### src/rtl/dac_pkg.sv
// Shared types and constants for the DAC sample scheduler.
package dac_pkg;

  localparam int          DAC_DW       = 10;
  localparam logic [9:0]  DAC_MIDSCALE = 10'd512;
  localparam logic [7:0]  UNDERRUN_MAX = 8'd255;

  typedef enum logic [1:0] {
    IDLE = 2'd0,
    RUN  = 2'd1,
    PARK = 2'd2
  } sched_state_t;

  function automatic logic [7:0] sat_inc8(input logic [7:0] v);
    return (v == UNDERRUN_MAX) ? v : v + 8'd1;
  endfunction

endpackage

### src/rtl/dac_sample_sched_arb.sv
// Combinational round-robin arbiter: first set request at or above ptr_i, modulo NREQ.
module dac_rr_arbiter #(
  parameter int NREQ = 2
) (
  input  logic [NREQ-1:0]         req_i,
  input  logic [$clog2(NREQ)-1:0] ptr_i,
  input  logic                    en_i,
  output logic [NREQ-1:0]         gnt_o,
  output logic [$clog2(NREQ)-1:0] gnt_idx_o,
  output logic                    any_o
);

  localparam int IW = $clog2(NREQ);

  logic [IW:0]   sum;
  logic [IW-1:0] idx;

  always_comb begin
    gnt_o     = '0;
    gnt_idx_o = '0;
    any_o     = 1'b0;
    sum       = '0;
    idx       = '0;
    for (int i = 0; i < NREQ; i++) begin
      // ptr_i < NREQ, so a single subtraction folds the search index back into range
      sum = {1'b0, ptr_i} + (IW+1)'(i);
      if (sum >= (IW+1)'(NREQ)) sum = sum - (IW+1)'(NREQ);
      idx = sum[IW-1:0];
      if (en_i && !any_o && req_i[idx]) begin
        any_o      = 1'b1;
        gnt_o[idx] = 1'b1;
        gnt_idx_o  = idx;
      end
    end
  end

endmodule

### src/rtl/dac_sample_sched.sv
// DAC sample-rate scheduler: programmable tick divider, round-robin source grant,
// registered DAC code and saturating underrun count. Optional parking via DAC_SCHED_PARK_EN.
//
// state | meaning
// IDLE  | disabled; divider cleared, no grants, dout holds
// RUN   | divider running; one grant (or underrun) per tick
// PARK  | (DAC_SCHED_PARK_EN) starved; dout walks one LSB per tick toward midscale
module dac_sample_sched
  import dac_pkg::*;
#(
  parameter int NREQ  = 2,
  parameter int DW    = DAC_DW,
  parameter int DIV_W = 16
`ifdef DAC_SCHED_PARK_EN
  ,
  parameter int PARK_T = 64
`endif
) (
  input  logic                    clk,
  input  logic                    rst_n,
  input  logic                    en_i,
  input  logic [DIV_W-1:0]        div_i,
  input  logic [NREQ-1:0]         req_valid_i,
  input  logic [NREQ*DW-1:0]      req_data_i,
  output logic [NREQ-1:0]         req_ready_o,
  output logic [DW-1:0]           dout,
  output logic                    dout_upd_o,
  output logic [$clog2(NREQ)-1:0] grant_idx_o,
  output logic [7:0]              underrun_o
);

  localparam int IW = $clog2(NREQ);

  sched_state_t   state_q, state_d;
  logic [DIV_W-1:0] cnt_q, cnt_d;
  logic [DIV_W-1:0] div_q, div_d;
  logic [IW-1:0]  ptr_q, ptr_d;
  logic [DW-1:0]  dout_q, dout_d;
  logic           upd_q, upd_d;
  logic [IW-1:0]  gidx_q, gidx_d;
  logic [7:0]     under_q, under_d;

`ifdef DAC_SCHED_PARK_EN
  localparam int PCW = $clog2(PARK_T + 1);
  localparam logic [DW-1:0] MID = DW'(DAC_MIDSCALE);
  logic [PCW-1:0] park_cnt_q, park_cnt_d;
`endif

  logic            tick;
  logic [NREQ-1:0] gnt;
  logic [IW-1:0]   gnt_idx;
  logic            any;
  logic [DW-1:0]   win_data;

  assign tick = (state_q != IDLE) && (cnt_q == div_q);

  dac_rr_arbiter #(.NREQ(NREQ)) u_arb (
    .req_i     (req_valid_i),
    .ptr_i     (ptr_q),
    .en_i      (tick),
    .gnt_o     (gnt),
    .gnt_idx_o (gnt_idx),
    .any_o     (any)
  );

  always_comb begin
    win_data = '0;
    for (int r = 0; r < NREQ; r++) begin
      if (gnt[r]) win_data = req_data_i[r*DW +: DW];
    end
  end

  always_comb begin
    state_d = state_q;
    cnt_d   = cnt_q;
    div_d   = div_q;
    ptr_d   = ptr_q;
    dout_d  = dout_q;
    upd_d   = 1'b0;
    gidx_d  = gidx_q;
    under_d = under_q;
`ifdef DAC_SCHED_PARK_EN
    park_cnt_d = park_cnt_q;
`endif

    case (state_q)
      IDLE: begin
        cnt_d = '0;
`ifdef DAC_SCHED_PARK_EN
        park_cnt_d = '0;
`endif
        if (en_i) begin
          state_d = RUN;
          div_d   = div_i;
        end
      end
      default: begin
        if (tick) begin
          cnt_d = '0;
          div_d = div_i;
        end else begin
          cnt_d = cnt_q + 1'b1;
        end
        if (!en_i) begin
          state_d = IDLE;
          cnt_d   = '0;
        end
      end
    endcase

    // A tick seen with en_i falling still completes its grant or underrun
    if (tick && any) begin
      dout_d = win_data;
      upd_d  = 1'b1;
      gidx_d = gnt_idx;
      ptr_d  = (gnt_idx == IW'(NREQ - 1)) ? '0 : gnt_idx + 1'b1;
`ifdef DAC_SCHED_PARK_EN
      park_cnt_d = '0;
      if (state_q == PARK && en_i) state_d = RUN;
`endif
    end else if (tick && state_q == RUN) begin
      under_d = sat_inc8(under_q);
`ifdef DAC_SCHED_PARK_EN
      if (park_cnt_q == PCW'(PARK_T - 1)) begin
        park_cnt_d = '0;
        if (en_i) state_d = PARK;
      end else begin
        park_cnt_d = park_cnt_q + 1'b1;
      end
`endif
    end
`ifdef DAC_SCHED_PARK_EN
    else if (tick && state_q == PARK) begin
      if (dout_q > MID) begin
        dout_d = dout_q - 1'b1;
        upd_d  = 1'b1;
      end else if (dout_q < MID) begin
        dout_d = dout_q + 1'b1;
        upd_d  = 1'b1;
      end
    end
`endif
  end

  always_ff @(posedge clk or negedge rst_n) begin
    if (!rst_n) begin
      state_q <= IDLE;
      cnt_q   <= '0;
      div_q   <= '0;
      ptr_q   <= '0;
      dout_q  <= '0;
      upd_q   <= 1'b0;
      gidx_q  <= '0;
      under_q <= '0;
    end else begin
      state_q <= state_d;
      cnt_q   <= cnt_d;
      div_q   <= div_d;
      ptr_q   <= ptr_d;
      dout_q  <= dout_d;
      upd_q   <= upd_d;
      gidx_q  <= gidx_d;
      under_q <= under_d;
    end
  end

`ifdef DAC_SCHED_PARK_EN
  always_ff @(posedge clk or negedge rst_n) begin
    if (!rst_n) park_cnt_q <= '0;
    else        park_cnt_q <= park_cnt_d;
  end
`endif

  assign req_ready_o = gnt;
  assign dout        = dout_q;
  assign dout_upd_o  = upd_q;
  assign grant_idx_o = gidx_q;
  assign underrun_o  = under_q;

endmodule

### config.mk
export PLATFORM = ihp-sg13g2
export DESIGN_NAME = dac_sample_sched
export DESIGN_NICKNAME = d
export VERILOG_FILES = /design/src/rtl/dac_pkg.sv /design/src/rtl/dac_sample_sched_arb.sv /design/src/rtl/dac_sample_sched.sv
export SDC_FILE = /design/constraint.sdc
export NUM_CORES = 1
export LEC_CHECK = 0
export BUFFER_PORTS_ARGS = -buffer_cell sg13g2_buf_4
export CAP_MARGIN = 20
export CORE_UTILIZATION = 35
export DETAILED_ROUTE_END_ITERATION = 7
export GPL_TIMING_DRIVEN = 0
export PLACE_DENSITY = 0.63
export SYNTH_ARGS = -nofsm -noshare
export SYNTH_HDL_FRONTEND = slang
export SYNTH_SLANG_ARGS = --single-unit
### constraint.sdc
create_clock -name clk -period 1.6 [get_ports clk]
set_clock_uncertainty 0.15 [all_clocks]
set_input_delay 0.08 -clock clk [delete_from_list [all_inputs] [get_ports clk]]
set_output_delay 0.08 -clock clk [all_outputs]
set_load 0.005 [all_outputs]
**Word level (Yosys, flattened, before mapping)**

Cells that the tools add are included.

- Register bits after elaboration: 55
- Bits of input ports: 41
- Output and inout port bits: 22
- Word-level logic and storage cells: 72

- $add $sub $neg: 6
- $lt $le $gt $ge: 6
- Eq/ne operators: 5
- Muxes and demuxes: 29
- Bitwise gates (word level): 3
- Reductions and logical operators: 15

Operator list:

| operator | number |
|---|---|
| 2-to-1 mux 16 bit | 6 |
| 2-to-1 mux 10 bit | 2 |
| adder 16 x 1 -> 16 bit (second input constant) | 1 |
| == test 16 bit | 1 |
| 2-to-1 mux 1 bit | 14 |
| 2-to-1 mux 2 bit | 5 |
| adder 8 x 1 -> 8 bit (second input constant) | 1 |
| == test 8 bit (second input constant) | 1 |
| logical AND 1 bit | 8 |
| < comparator 1 x 2 -> 1 bit (second input constant) | 2 |
| AND reduction 2 bit | 2 |
| nonzero test 2 bit | 2 |
| AND reduction 3 bit | 1 |
| adder 1 x 1 -> 2 bit (second input constant) | 1 |
| demux 1 bit (select 1 bit) | 2 |
| == test 2 x 1 -> 1 bit (second input constant) | 1 |
| >= comparator 1 bit (second input constant) | 2 |
| >= comparator 1 x 2 -> 1 bit (second input constant) | 1 |
| >= comparator 2 bit (second input constant) | 1 |
| zero test 2 bit | 1 |
| inequality test 2 x 1 -> 1 bit (second input constant) | 1 |
| inequality test 2 bit (second input constant) | 1 |
| inverter 1 bit | 2 |
| OR 2 bit | 1 |
| 3 further kinds | 4 |

**Longest topological paths before layout**

Gate-level depths: netlist of the first run.

- Word-level depth: 13
- Depth in mapped cells: 8
- Mapped depth without buffers: 5

**By module**

A second synthesis of the first run with hierarchy kept.

- Cells, all modules: 222
- Area total of the unflattened synthesis: 4684.4 um^2

Modules (own cells, without submodules):

| module | times used | cells an instance | area each (um^2) | sequential area each (um^2) |
|---|---|---|---|---|
| dac_sample_sched | 1 | 214 | 4624.5 | 2645.4 |
| dac_rr_arbiter | 1 | 8 | 59.9 | 0.0 |

**Worst setup path after synthesis of the first run**

No wires, ideal clock.

- Path type: flip-flop to flip-flop
- From: register cnt_q[5]
- To: register div_q[0]
- Library setup time: 0.122 ns
- Data arrival time: 1.179 ns
- Data required time: 1.328 ns
- Slack: 0.149 ns
- Stages on the path, launching flop included: 9
- Path buffers: 3
- Clock period less this slack: 1.451 ns
- Cells stage by stage: dfrbpq_1 xor2_1 nor4_1 and4_1 buf_8 mux2_2 buf_8 buf_16 mux2_1

- Cells in the longest elaborated chain, start to end: 4

Ends and longest elaborated chain:

| item | line | RTL |
|---|---|---|
| start, declared | dac_sample_sched.sv:35 | `logic [DIV_W-1:0] cnt_q, cnt_d;` |
| start signal, assigned | dac_sample_sched.sv:157 | `cnt_q <= cnt_d;` |
| == test 16 bit | dac_sample_sched.sv:55 | `assign tick = (state_q != IDLE) && (cnt_q == div_q);` |
| logical AND 1 bit | dac_sample_sched.sv:55 |  |
| nonzero test 2 bit (no source line) | n/a |  |
| AND reduction 2 bit (no source line) | n/a |  |
| end signal, assigned | dac_sample_sched.sv:158 | `div_q <= div_d;` |
| end, declared | dac_sample_sched.sv:36 | `logic [DIV_W-1:0] div_q, div_d;` |

No other way between the ends.
A chain may end at the register's enable or synchronous reset.

**Worst setup path after layout of the first run**

- From: input port req_valid_i[0]
- To: register dout_q[8] (netlist: dout[8])

- Cells in the longest elaborated chain, start to end: 10
- Elaborated cells between the ends (all ways): 16
- Classes of those cells: 10 x mux; 1 x bitwise; 5 x reduce/logical

Ends and longest elaborated chain:

| item | line | RTL |
|---|---|---|
| start, declared | dac_sample_sched.sv:23 | `input logic [NREQ-1:0] req_valid_i,` |
| 2-to-1 mux 1 bit (not written as such) (2 in series) | dac_sample_sched_arb.sv:29 | `if (en_i && !any_o && req_i[idx]) begin` |
| logical AND 1 bit | dac_sample_sched_arb.sv:29 |  |
| 2-to-1 mux 1 bit | dac_sample_sched_arb.sv:29 |  |
| zero test 1 bit | dac_sample_sched_arb.sv:29 |  |
| logical AND 1 bit (2 in series) | dac_sample_sched_arb.sv:29 |  |
| 2-to-1 mux 2 bit | dac_sample_sched_arb.sv:29 |  |
| 2-to-1 mux 10 bit (2 in series) | dac_sample_sched.sv:69 | `if (gnt[r]) win_data = req_data_i[r*DW +: DW];` |
| end signal, assigned | dac_sample_sched.sv:160 | `dout_q <= dout_d;` |
| end, declared | dac_sample_sched.sv:38 | `logic [DW-1:0] dout_q, dout_d;` |

Parallel ways exist; a longest one is shown, timed or not. The select of a mux whose other input is x is not followed.

==> results.cfg, run 1 <==
[synth]
netlist_instances = 234
yosysWarnings = 1
ys_seq_area_frac = 0.562
synth_top_flop_cell = dfrbpq_1
synthDistinctLibCells = 26
avgSynthCellArea_um2 = 20.1
synth_fp_nets = 275
ys_ff_latch = 54
synth_area_mm2 = 0.00471

[placed_design]
place_area_mm2 = 0.00573
pre_cts_ws_ns = -0.307
routabilityCongestion = 0.470
io_buffer_count = 62
place_hpwl_um = 7140

[drt]
via_count = 2146
postRouteAntennaNets = 0
post_drt_via_cell_ratio = 5.68
drc = 0
routed_wl_um = 9800
dr.pass1.iters = 4
first_iter_violations = 83
wl_per_cell_um = 25.9

[worst_setup_path]
cp_top_family = buffers and inverters
critPathArrivalTime_ns = 1.51
crit_fanout = 8
critPathSlowestCell = dlygate4sd3_1
cpMostUsedCell = dlygate4sd3_1
critPathRequiredTime_ns = 1.56
cp-end-kind = flip-flop
crit_type = in2reg
path_cells = dlygate4sd3_1 > buf_4 > nand2b_1 > and2_1 > buf_1 > buf_2 > a22oi_1 > dlygate4sd3_1 > o21ai_1
crit_buf_inv = 5
startpoint_type = input port
slowest_delay_ns = 0.39

[cts]
cts_buffer_depth = 2
cts.sinks = 54
cts_made_buffers = 9
clk_pin_slew_worst_paths_ns = 0.05
htreeDepth = 3
root_buffer = buf_4
clk_latency_ns = 0.24
cts_tree = done

[grt]
overflow = 0
grt_max_degree = 9
grt_pass1_wl_um = 15200
grt_pass1_vias = 2294
antenna_found_initial = 0
grt_usage = 0.0588

[floorplanning]
n_tap_cell = 0
fp.dieH_um = 151
pin_count = 63
start_util = 0.359
dieArea_mm2 = 0.0228
die_width_um = 151
core_mm2 = 0.0131
row_count = 30

[sta]
relSlewSlack = 0.885
drv_fanout = 0
final_hold_viol_count = 0
fin_ws_ns = 0.0488
setup_tns_ns = 0
rsz0062_at_grt = yes
period_needed_ns = 1.55
setup_viol = 0
final_max_slew_viol_count = 0
finalCritPeriodShare = 0.969
max_freq_mhz = 645
worstMarginPinSlew_ns = 0.288

[power_and_ir_drop]
p_leak_nw = 450
p_total_mw = 2.74
ir_worst_vdd_v = 0.00669
power_density_mw_per_mm2 = 404

[final_layout]
area_growth_syn_to_layout_pct = 44.1
final_cell_area_mm2 = 0.00679
nets = 419
diodes = 0
drive_above_1_share = 0.307

[flow_run]
drv_cap = 0

[status]
status = finished, final reports clean

[hold_path]
hp-class = in2async
==> path summary, 6_finish.rpt <==
check                               startpoint           to  slack (ns)  depth (start not counted)
worst max-delay path            req_valid_i[0]      dout[8]        0.05                          9
worst min-delay path                     rst_n     div_q[8]        0.05                          2
worst max register to register        cnt_q[8]     div_q[2]        0.05                          9
worst min register to register     grant_idx_o  grant_idx_o        0.15                          2
max in group asynchronous                rst_n    cnt_q[14]        0.70                          4
min in group clk                   grant_idx_o  grant_idx_o        0.15                          2
==> cells in the mapped netlist, types with 4 or more instances <==
library cell,count,area [µm²]
a22oi_1,10,108
and3_1,4,50.8
buf_1,8,58.1
dfrbpq_1,54,2650
inv_1,7,38.1
mux2_1,11,200
mux2_2,7,140
nand2_1,11,79.8
nand3_1,5,45.4
nand4_1,12,131
nor2_1,22,160
nor4_1,5,54.4
o21ai_1,25,227
xnor2_1,8,116
xor2_1,29,421
==> cells in the final DEF, fill, tap and decap left out <==
master,count
dfrbpq_1,38
nand2_1,10
nand2_2,1
dfrbpq_2,16
buf_2,7
or3_1,1
xor2_1,29
mux2_1,11
nand3_1,5
dlygate4sd3_1,39
buf_16,2
nor4_2,5
xnor2_1,8
a22oi_1,10
buf_1,30
nand4_1,12
and3_1,4
and2_1,3
and4_1,1
o21ai_1,25
mux2_2,7
nand2b_1,1
buf_8,3
nor4_1,1
inv_1,9
nor2_1,22
a21oi_1,1
nor3_1,1
nand3b_1,1
buf_4,75
==> power by group <==
| group | internal, mW | total, mW | switching [mW] |
|---|---|---|---|
| logic | 0.205 | 0.311 | 0.106 |
| registers | 1.89 | 1.92 | 0.0321 |
| clock network | 0.212 | 0.503 | 0.291 |
| total | 2.31 | 2.74 | 0.429 |
==> cells by family after synthesis <==
kind of cell | synth area share
and+or+nand+nor | 0.133
DFF | 0.562
xor gates and xnor gates | 0.114
AOI/OAI and AO/OA | 0.0731
buffers and inverters | 0.0458
muxes | 0.0720
==> per-stage QoR <==
stage	utilization	instances	hold slack, ns
2_1_floorplan	-	234	0.0129
3_3_place_gp	0.428	296	0.0833
3_5_place_dp	0.437	313	0.0855
4_1_cts	0.507	366	0.0527
5_1_grt	0.517	378	0.0478
6_report	0.517	378	0.0477
==> final cells by class <==
cell class / count / area, µm²
buffer: 13 / 172
clock buffer: 9 / 131
timing repair buffer: 134 / 1870
clock inverter: 2 / 10.9
multi-input combinational: 159 / 1900
inverter: 7 / 38.1
fill: 726 / 6330
sequential: 54 / 2670
==> registers in the layout, summed over array words and instances (netlist names) <==
register	flops
ptr_q	1
div_q	16
cnt_q	16
state_q	1
dout	10
underrun_o	8
dout_upd_o	1
grant_idx_o	1
==> routing by layer <==
metal   up-vias  track usage  routed length (µm)
Metal5        -            0                   0
Metal2      978        0.145                5290
Metal4        0            0                  83
Metal1     1148            -                   -
Metal3       20       0.0955                4430
==> repair_timing <==
action | in CTS | in global routing
gates resized for setup | 22 | 15
setup buffers | 3 | 13
hold buffers | 39 | 0
pin swaps | 8 | 9
setup endpoints to repair | 33 | 30
hold endpoints to repair | 28 | 0
Note: power is estimated with default switching activity, not from simulation.
==> run 2: changes to the inputs <==
--- a/config.mk
+++ b/config.mk
@@ -8,4 +8,5 @@
 export BUFFER_PORTS_ARGS = -buffer_cell sg13g2_buf_4
 export CAP_MARGIN = 20
+export CORE_ASPECT_RATIO = 1.5
 export CORE_UTILIZATION = 35
 export DETAILED_ROUTE_END_ITERATION = 7
==> constraint.sdc (replaced) <==
create_clock -name clk -period 1.6 [get_ports clk]
set_clock_uncertainty 0.15 [all_clocks]
set_input_delay 0.08 -clock clk [delete_from_list [all_inputs] [get_ports clk]]
set_output_delay 0.08 -clock clk [all_outputs]
set_load 0.05 [all_outputs]
==> run 2 against run 1 <==
Effect of this change: count of clock-buffer cells in the layout stayed put; maximum frequency shrank 4.7%; power is 9.7% higher; sequential share of layout area shrank 1.4 points; the flow now finishes with violations (setup timing); via count grew 5.7%; worst setup slack got worse by 0.076 ns; non-clock buffer count up 22; combinational power grew 7.1%; clock power rose by 48%; sequential cell count unchanged; first-iteration DRC count rose by 34%; highest routed layer unchanged.
==> results.cfg, run 2 (synthesized netlist as in run 1, its figures left out) <==
[drt]
dr.pass1.iters = 4
post_drt_via_cell_ratio = 5.67
drc = 0
metal4_length_um = 316
routed_wl_um = 10500
wl_per_cell_um = 26.3
postRouteAntennaNets = 0
first_iter_violations = 111
via_count = 2269
wl_metal2_um = 5950
wl_metal3_um = 4280

[worst_setup_path]
startpoint_type = flip-flop
critPathSlowestCell = dfrbpq_2
crit_type = reg2reg
worstRegToRegCells = 16
path_cells = buf_1 > buf_1 > buf_1 > buf_1 > buf_1 > buf_1 > buf_1 > buf_1 > buf_1 > buf_1 > buf_1 > buf_1 > buf_1 > buf_1 > xor2_1 > nor2_1
r2r_setup_slack_ns = -0.03
r2r_end = cnt_q[5]
cp-end-kind = flip-flop
cp_top_family = buffers and inverters
crit_fanout = 5
cpMostUsedCell = buf_1
slowest_delay_ns = 0.22
cp-startpoint = cnt_q[5]
reg2reg_from = cnt_q[5]
crit_buf_inv = 14
critPathArrivalTime_ns = 1.54
critPathRequiredTime_ns = 1.51

[grt]
grt_max_degree = 9
grt_pass1_wl_um = 15300
grt_pass1_vias = 2264
antenna_found_initial = 0
overflow = 0
grt_usage = 0.0613

[final_layout]
drive_above_1_share = 0.273
fillers = 722
final_cells = 400
layout_common_cells = buf_4, buf_1, dfrbpq_1
final_cell_area_mm2 = 0.00701
multi_input_area_mm2 = 0.00190
post-route-util = 0.533
area_growth_syn_to_layout_pct = 48.8
nets = 441
layout.cells.most_common = buf_4
diodes = 0
seq_area_mm2 = 0.00267

[sta]
final_hold_viol_count = 0
max_freq_mhz = 615
finalCritPeriodShare = 1.02
setup_viol = 1
period_needed_ns = 1.63
relSlewSlack = 0.896
final_max_slew_viol_count = 0
worstMarginPinSlew_ns = 0.261
rsz0062_at_grt = yes
drv_fanout = 0
setup_tns_ns = -0.0270
fin_ws_ns = -0.0270

[power_and_ir_drop]
clkPwrFrac = 0.247
switching_power_uw = 479
power_density_mw_per_mm2 = 429
switching_share = 0.159
seqPwrFrac = 0.642
p_leak_nw = 442
p_comb_frac = 0.111
ir_worst_vdd_v = 0.00563
p_int_mw = 2.53

[floorplanning]
dieArea_mm2 = 0.0230
n_tap_cell = 0
fp.dieH_um = 177
pin_count = 63
die_width_um = 130
row_count = 37
core_mm2 = 0.0132
start_util = 0.358

[cts]
clk_pin_slew_worst_paths_ns = 0.03
htreeDepth = 3
cts_buffer_depth = 2
root_buffer = buf_8
cts.sinks = 54
cts_made_buffers = 9
cts_tree = done
clk_latency_ns = 0.18

[hold_path]
holdPathEnd = ptr_q
whs_path_depth = 4
hp-class = in2reg
hp-start = req_valid_i[1]

[placed_design]
routabilityCongestion = 0.541
place_hpwl_um = 7360
place_inst = 314
place_area_mm2 = 0.00574
pre_cts_ws_ns = -0.319
io_buffer_count = 62

[status]
status = finished with violations
violations = setup timing

[flow_run]
drv_cap = 0
run 2: layout make-up:
cell class | instances | share of cell area
sequential | 54 | 0.380
timing repair buffer | 155 | 0.286
multi-input combinational | 159 | 0.271
clock buffer | 9 | 0.0303
buffer | 14 | 0.0256
inverter | 7 | 0.00544
clock inverter | 2 | 0.00155
run 2: repair_timing:
action / 4_1_cts / 5_1_grt
setup buffers: 1 / 36
hold buffers: 38 / 0
endpoints found under the hold margin: 28 / 0
gates resized for setup: 18 / 13
pin swaps: 6 / 12
setup endpoints to repair: 30 / 27
run 2: worst max-delay path by stage:
stage,endpoint,cells past startpoint
5_1_grt,cnt_q[5],16
3_3_place_gp,div_q[2],8
2_1_floorplan,div_q[0],8
3_5_place_dp,div_q[2],9
4_1_cts,cnt_q[11],10
6_report,cnt_q[5],16
run 2: power by group through the flow:
stage | clock network, mW | logic (mW) | registers (mW)
6_report | 0.743 | 0.333 | 1.93
3_5_place_dp | 0 | 0.240 | 1.94
2_1_floorplan | 0 | 0.112 | 1.95
4_1_cts | 0.754 | 0.321 | 1.93
3_3_place_gp | 0 | 0.225 | 1.94
5_1_grt | 0.803 | 0.357 | 1.94
run 2: tightest hold or removal path: cells and delay by family:
kind                   cells  cell delay, ns
AND/OR/NAND/NOR            1            0.04
buffers and inverters      1            0.07
AO/OA/AOI/OAI              2            0.11
run 2: per-layer routing:
metal	GRT usage	part of all wire
Metal2	0.170	0.56
Metal3	0.0862	0.41
Metal4	0.000832	0.030
Metal5	0	0
run 2: stage by stage:
stage                     power [mW]  hold slack [ns]
after floorplan                 2.06           0.0129
after global placement          2.17           0.0837
after detailed placement        2.18           0.0840
after CTS                       3.01           0.0258
after global routing            3.10           0.0337
final                           3.01           0.0383
==> run 3: changes to the inputs <==
Settings changed: REMOVE_ABC_BUFFERS from default to 1.
==> run 3 against run 2 <==
Effect of this change: the run now ends clean; global-route usage is 0.057 points lower; power decreased by 1.2%; combinational power shrank 10%; core utilization decreased by 3.2 points; final cell count decreased by 11%.
==> results.cfg, run 3 (synthesized netlist as in run 1, its figures left out) <==
[worst_setup_path]
crit_type = in2out
critPathArrivalTime_ns = 1.33
critPathRequiredTime_ns = 1.37
startpoint_type = input port
cp-startpoint = req_valid_i[0]
cp-end-kind = output pin
worstRegToRegCells = 7
r2r_end = div_q[5]
reg2reg_from = cnt_q[0]
crit_fanout = 8
r2r_setup_slack_ns = 0.09

[final_layout]
area_growth_syn_to_layout_pct = 39.8
layout_common_cells = buf_4, dfrbpq_1, dlygate4sd3_1
fillers = 716
post-route-util = 0.500
final_cells = 356
nets = 397
layout.cells.most_common = buf_4
drive_above_1_share = 0.284
final_cell_area_mm2 = 0.00658
diodes = 0

[sta]
max_freq_mhz = 643
relSlewSlack = 0.874
holdWs_ns = 0.0106
final_max_slew_viol_count = 0
setup_viol = 0
drv_fanout = 0
worstMarginPinSlew_ns = 0.315
fin_ws_ns = 0.0448
period_needed_ns = 1.56
finalCritPeriodShare = 0.972
rsz0062_at_grt = yes
final_hold_viol_count = 0

[hold_path]
hp-class = in2reg
whs_path_depth = 3
hp-start = req_data_i[1]
holdPathEnd = dout[1]

[power_and_ir_drop]
ir_worst_vdd_v = 0.00278
clkPwrFrac = 0.249
seqPwrFrac = 0.650
switching_share = 0.157
p_comb_frac = 0.101
switching_power_uw = 467
p_leak_nw = 470
p_int_mw = 2.50
power_density_mw_per_mm2 = 451

[cts]
cts.sinks = 54
clk_pin_slew_worst_paths_ns = 0.03
clk_latency_ns = 0.18
cts_buffer_depth = 2
cts_tree = done
htreeDepth = 3
cts_made_buffers = 9
root_buffer = buf_8

[drt]
wl_per_cell_um = 27.1
postRouteAntennaNets = 0
drc = 0
routed_wl_um = 9640
via_count = 2076
dr.pass1.iters = 4
first_iter_violations = 129
post_drt_via_cell_ratio = 5.83

[grt]
overflow = 0
grt_pass1_wl_um = 15400
antenna_found_initial = 0
grt_pass1_vias = 2234
grt_usage = 0.0607
grt_max_degree = 9

[floorplanning]
dieArea_mm2 = 0.0230
core_mm2 = 0.0132
n_tap_cell = 0
fp.dieH_um = 177
pin_count = 63
start_util = 0.358
die_width_um = 130
row_count = 37

[placed_design]
place_area_mm2 = 0.00558
place_hpwl_um = 7140
io_buffer_count = 62
place_inst = 303
routabilityCongestion = 0.532
pre_cts_ws_ns = -0.568

[flow_run]
drv_cap = 0

[status]
status = finished, final reports clean
[run 3: cell count changes in the layout (fill, tap and decap cells not counted), sizes merged]
cell         change
dlygate4sd3      -2
buf             -42
[run 3: final cells by class]
cell class / count / area [µm²] / share of cell area
multi-input cells: 159 / 1910 / 0.289
repair buffers: 125 / 1760 / 0.267
clock buffers: 9 / 212 / 0.0322
inverters: 7 / 38.1 / 0.00579
clock inverters: 2 / 10.9 / 0.00165
flip-flops and latches: 54 / 2660 / 0.404
[run 3: per-layer routing]
layer	track usage	vias to the layer above	routed length [µm]
Metal3	0.0874	40	4100
Metal5	0	-	0
Metal1	-	1103	-
Metal2	0.167	933	5360
Metal4	0	0	184
[run 3: what timing repair did]
item | in CTS | in global routing
pin swaps | 5 | 3
gates cloned | 0 | 0
setup buffers | 3 | 3
hold endpoints to repair | 28 | 0
resized for setup | 17 | 11
hold buffers | 36 | 0
setup endpoints to repair | 46 | 29
[run 3: how the worst max path moves through the flow]
stage / to / slack (ns) / cells past startpoint
2_1_floorplan: cnt_q[10] / -0.26 / 5
3_3_place_gp: cnt_q[6] / -1.01 / 5
3_5_place_dp: div_q[5] / -0.57 / 7
4_1_cts: cnt_q[9] / 0.004 / 8
5_1_grt: req_ready_o[1] / -0.001 / 7
6_report: req_ready_o[0] / 0.04 / 7
[run 3: through the flow]
| stage | setup TNS, ns | total power [mW] |
|---|---|---|
| finish | 0 | 2.97 |
| global route | -0.00144 | 3.07 |
| CTS | 0 | 2.99 |
| detailed placement | -9.67 | 2.17 |
| global placement | -27.96 | 2.15 |
| floorplan | -4.46 | 2.05 |
[run 3: power by group through the flow]
stage          clock network [mW]  logic (mW)  registers (mW)
2_1_floorplan                   0      0.0977            1.95
3_3_place_gp                    0       0.208            1.95
3_5_place_dp                    0       0.226            1.95
4_1_cts                     0.763       0.298            1.93
5_1_grt                     0.816       0.322            1.93
6_report                    0.739       0.299            1.93
[run 3: critical path: stages]
cell and delay (ns):
dlygate4sd3_1 0.36, buf_4 0.10, inv_1 0.03, a21oi_1 0.22, buf_1 0.24, and3_1 0.16, buf_4 0.13
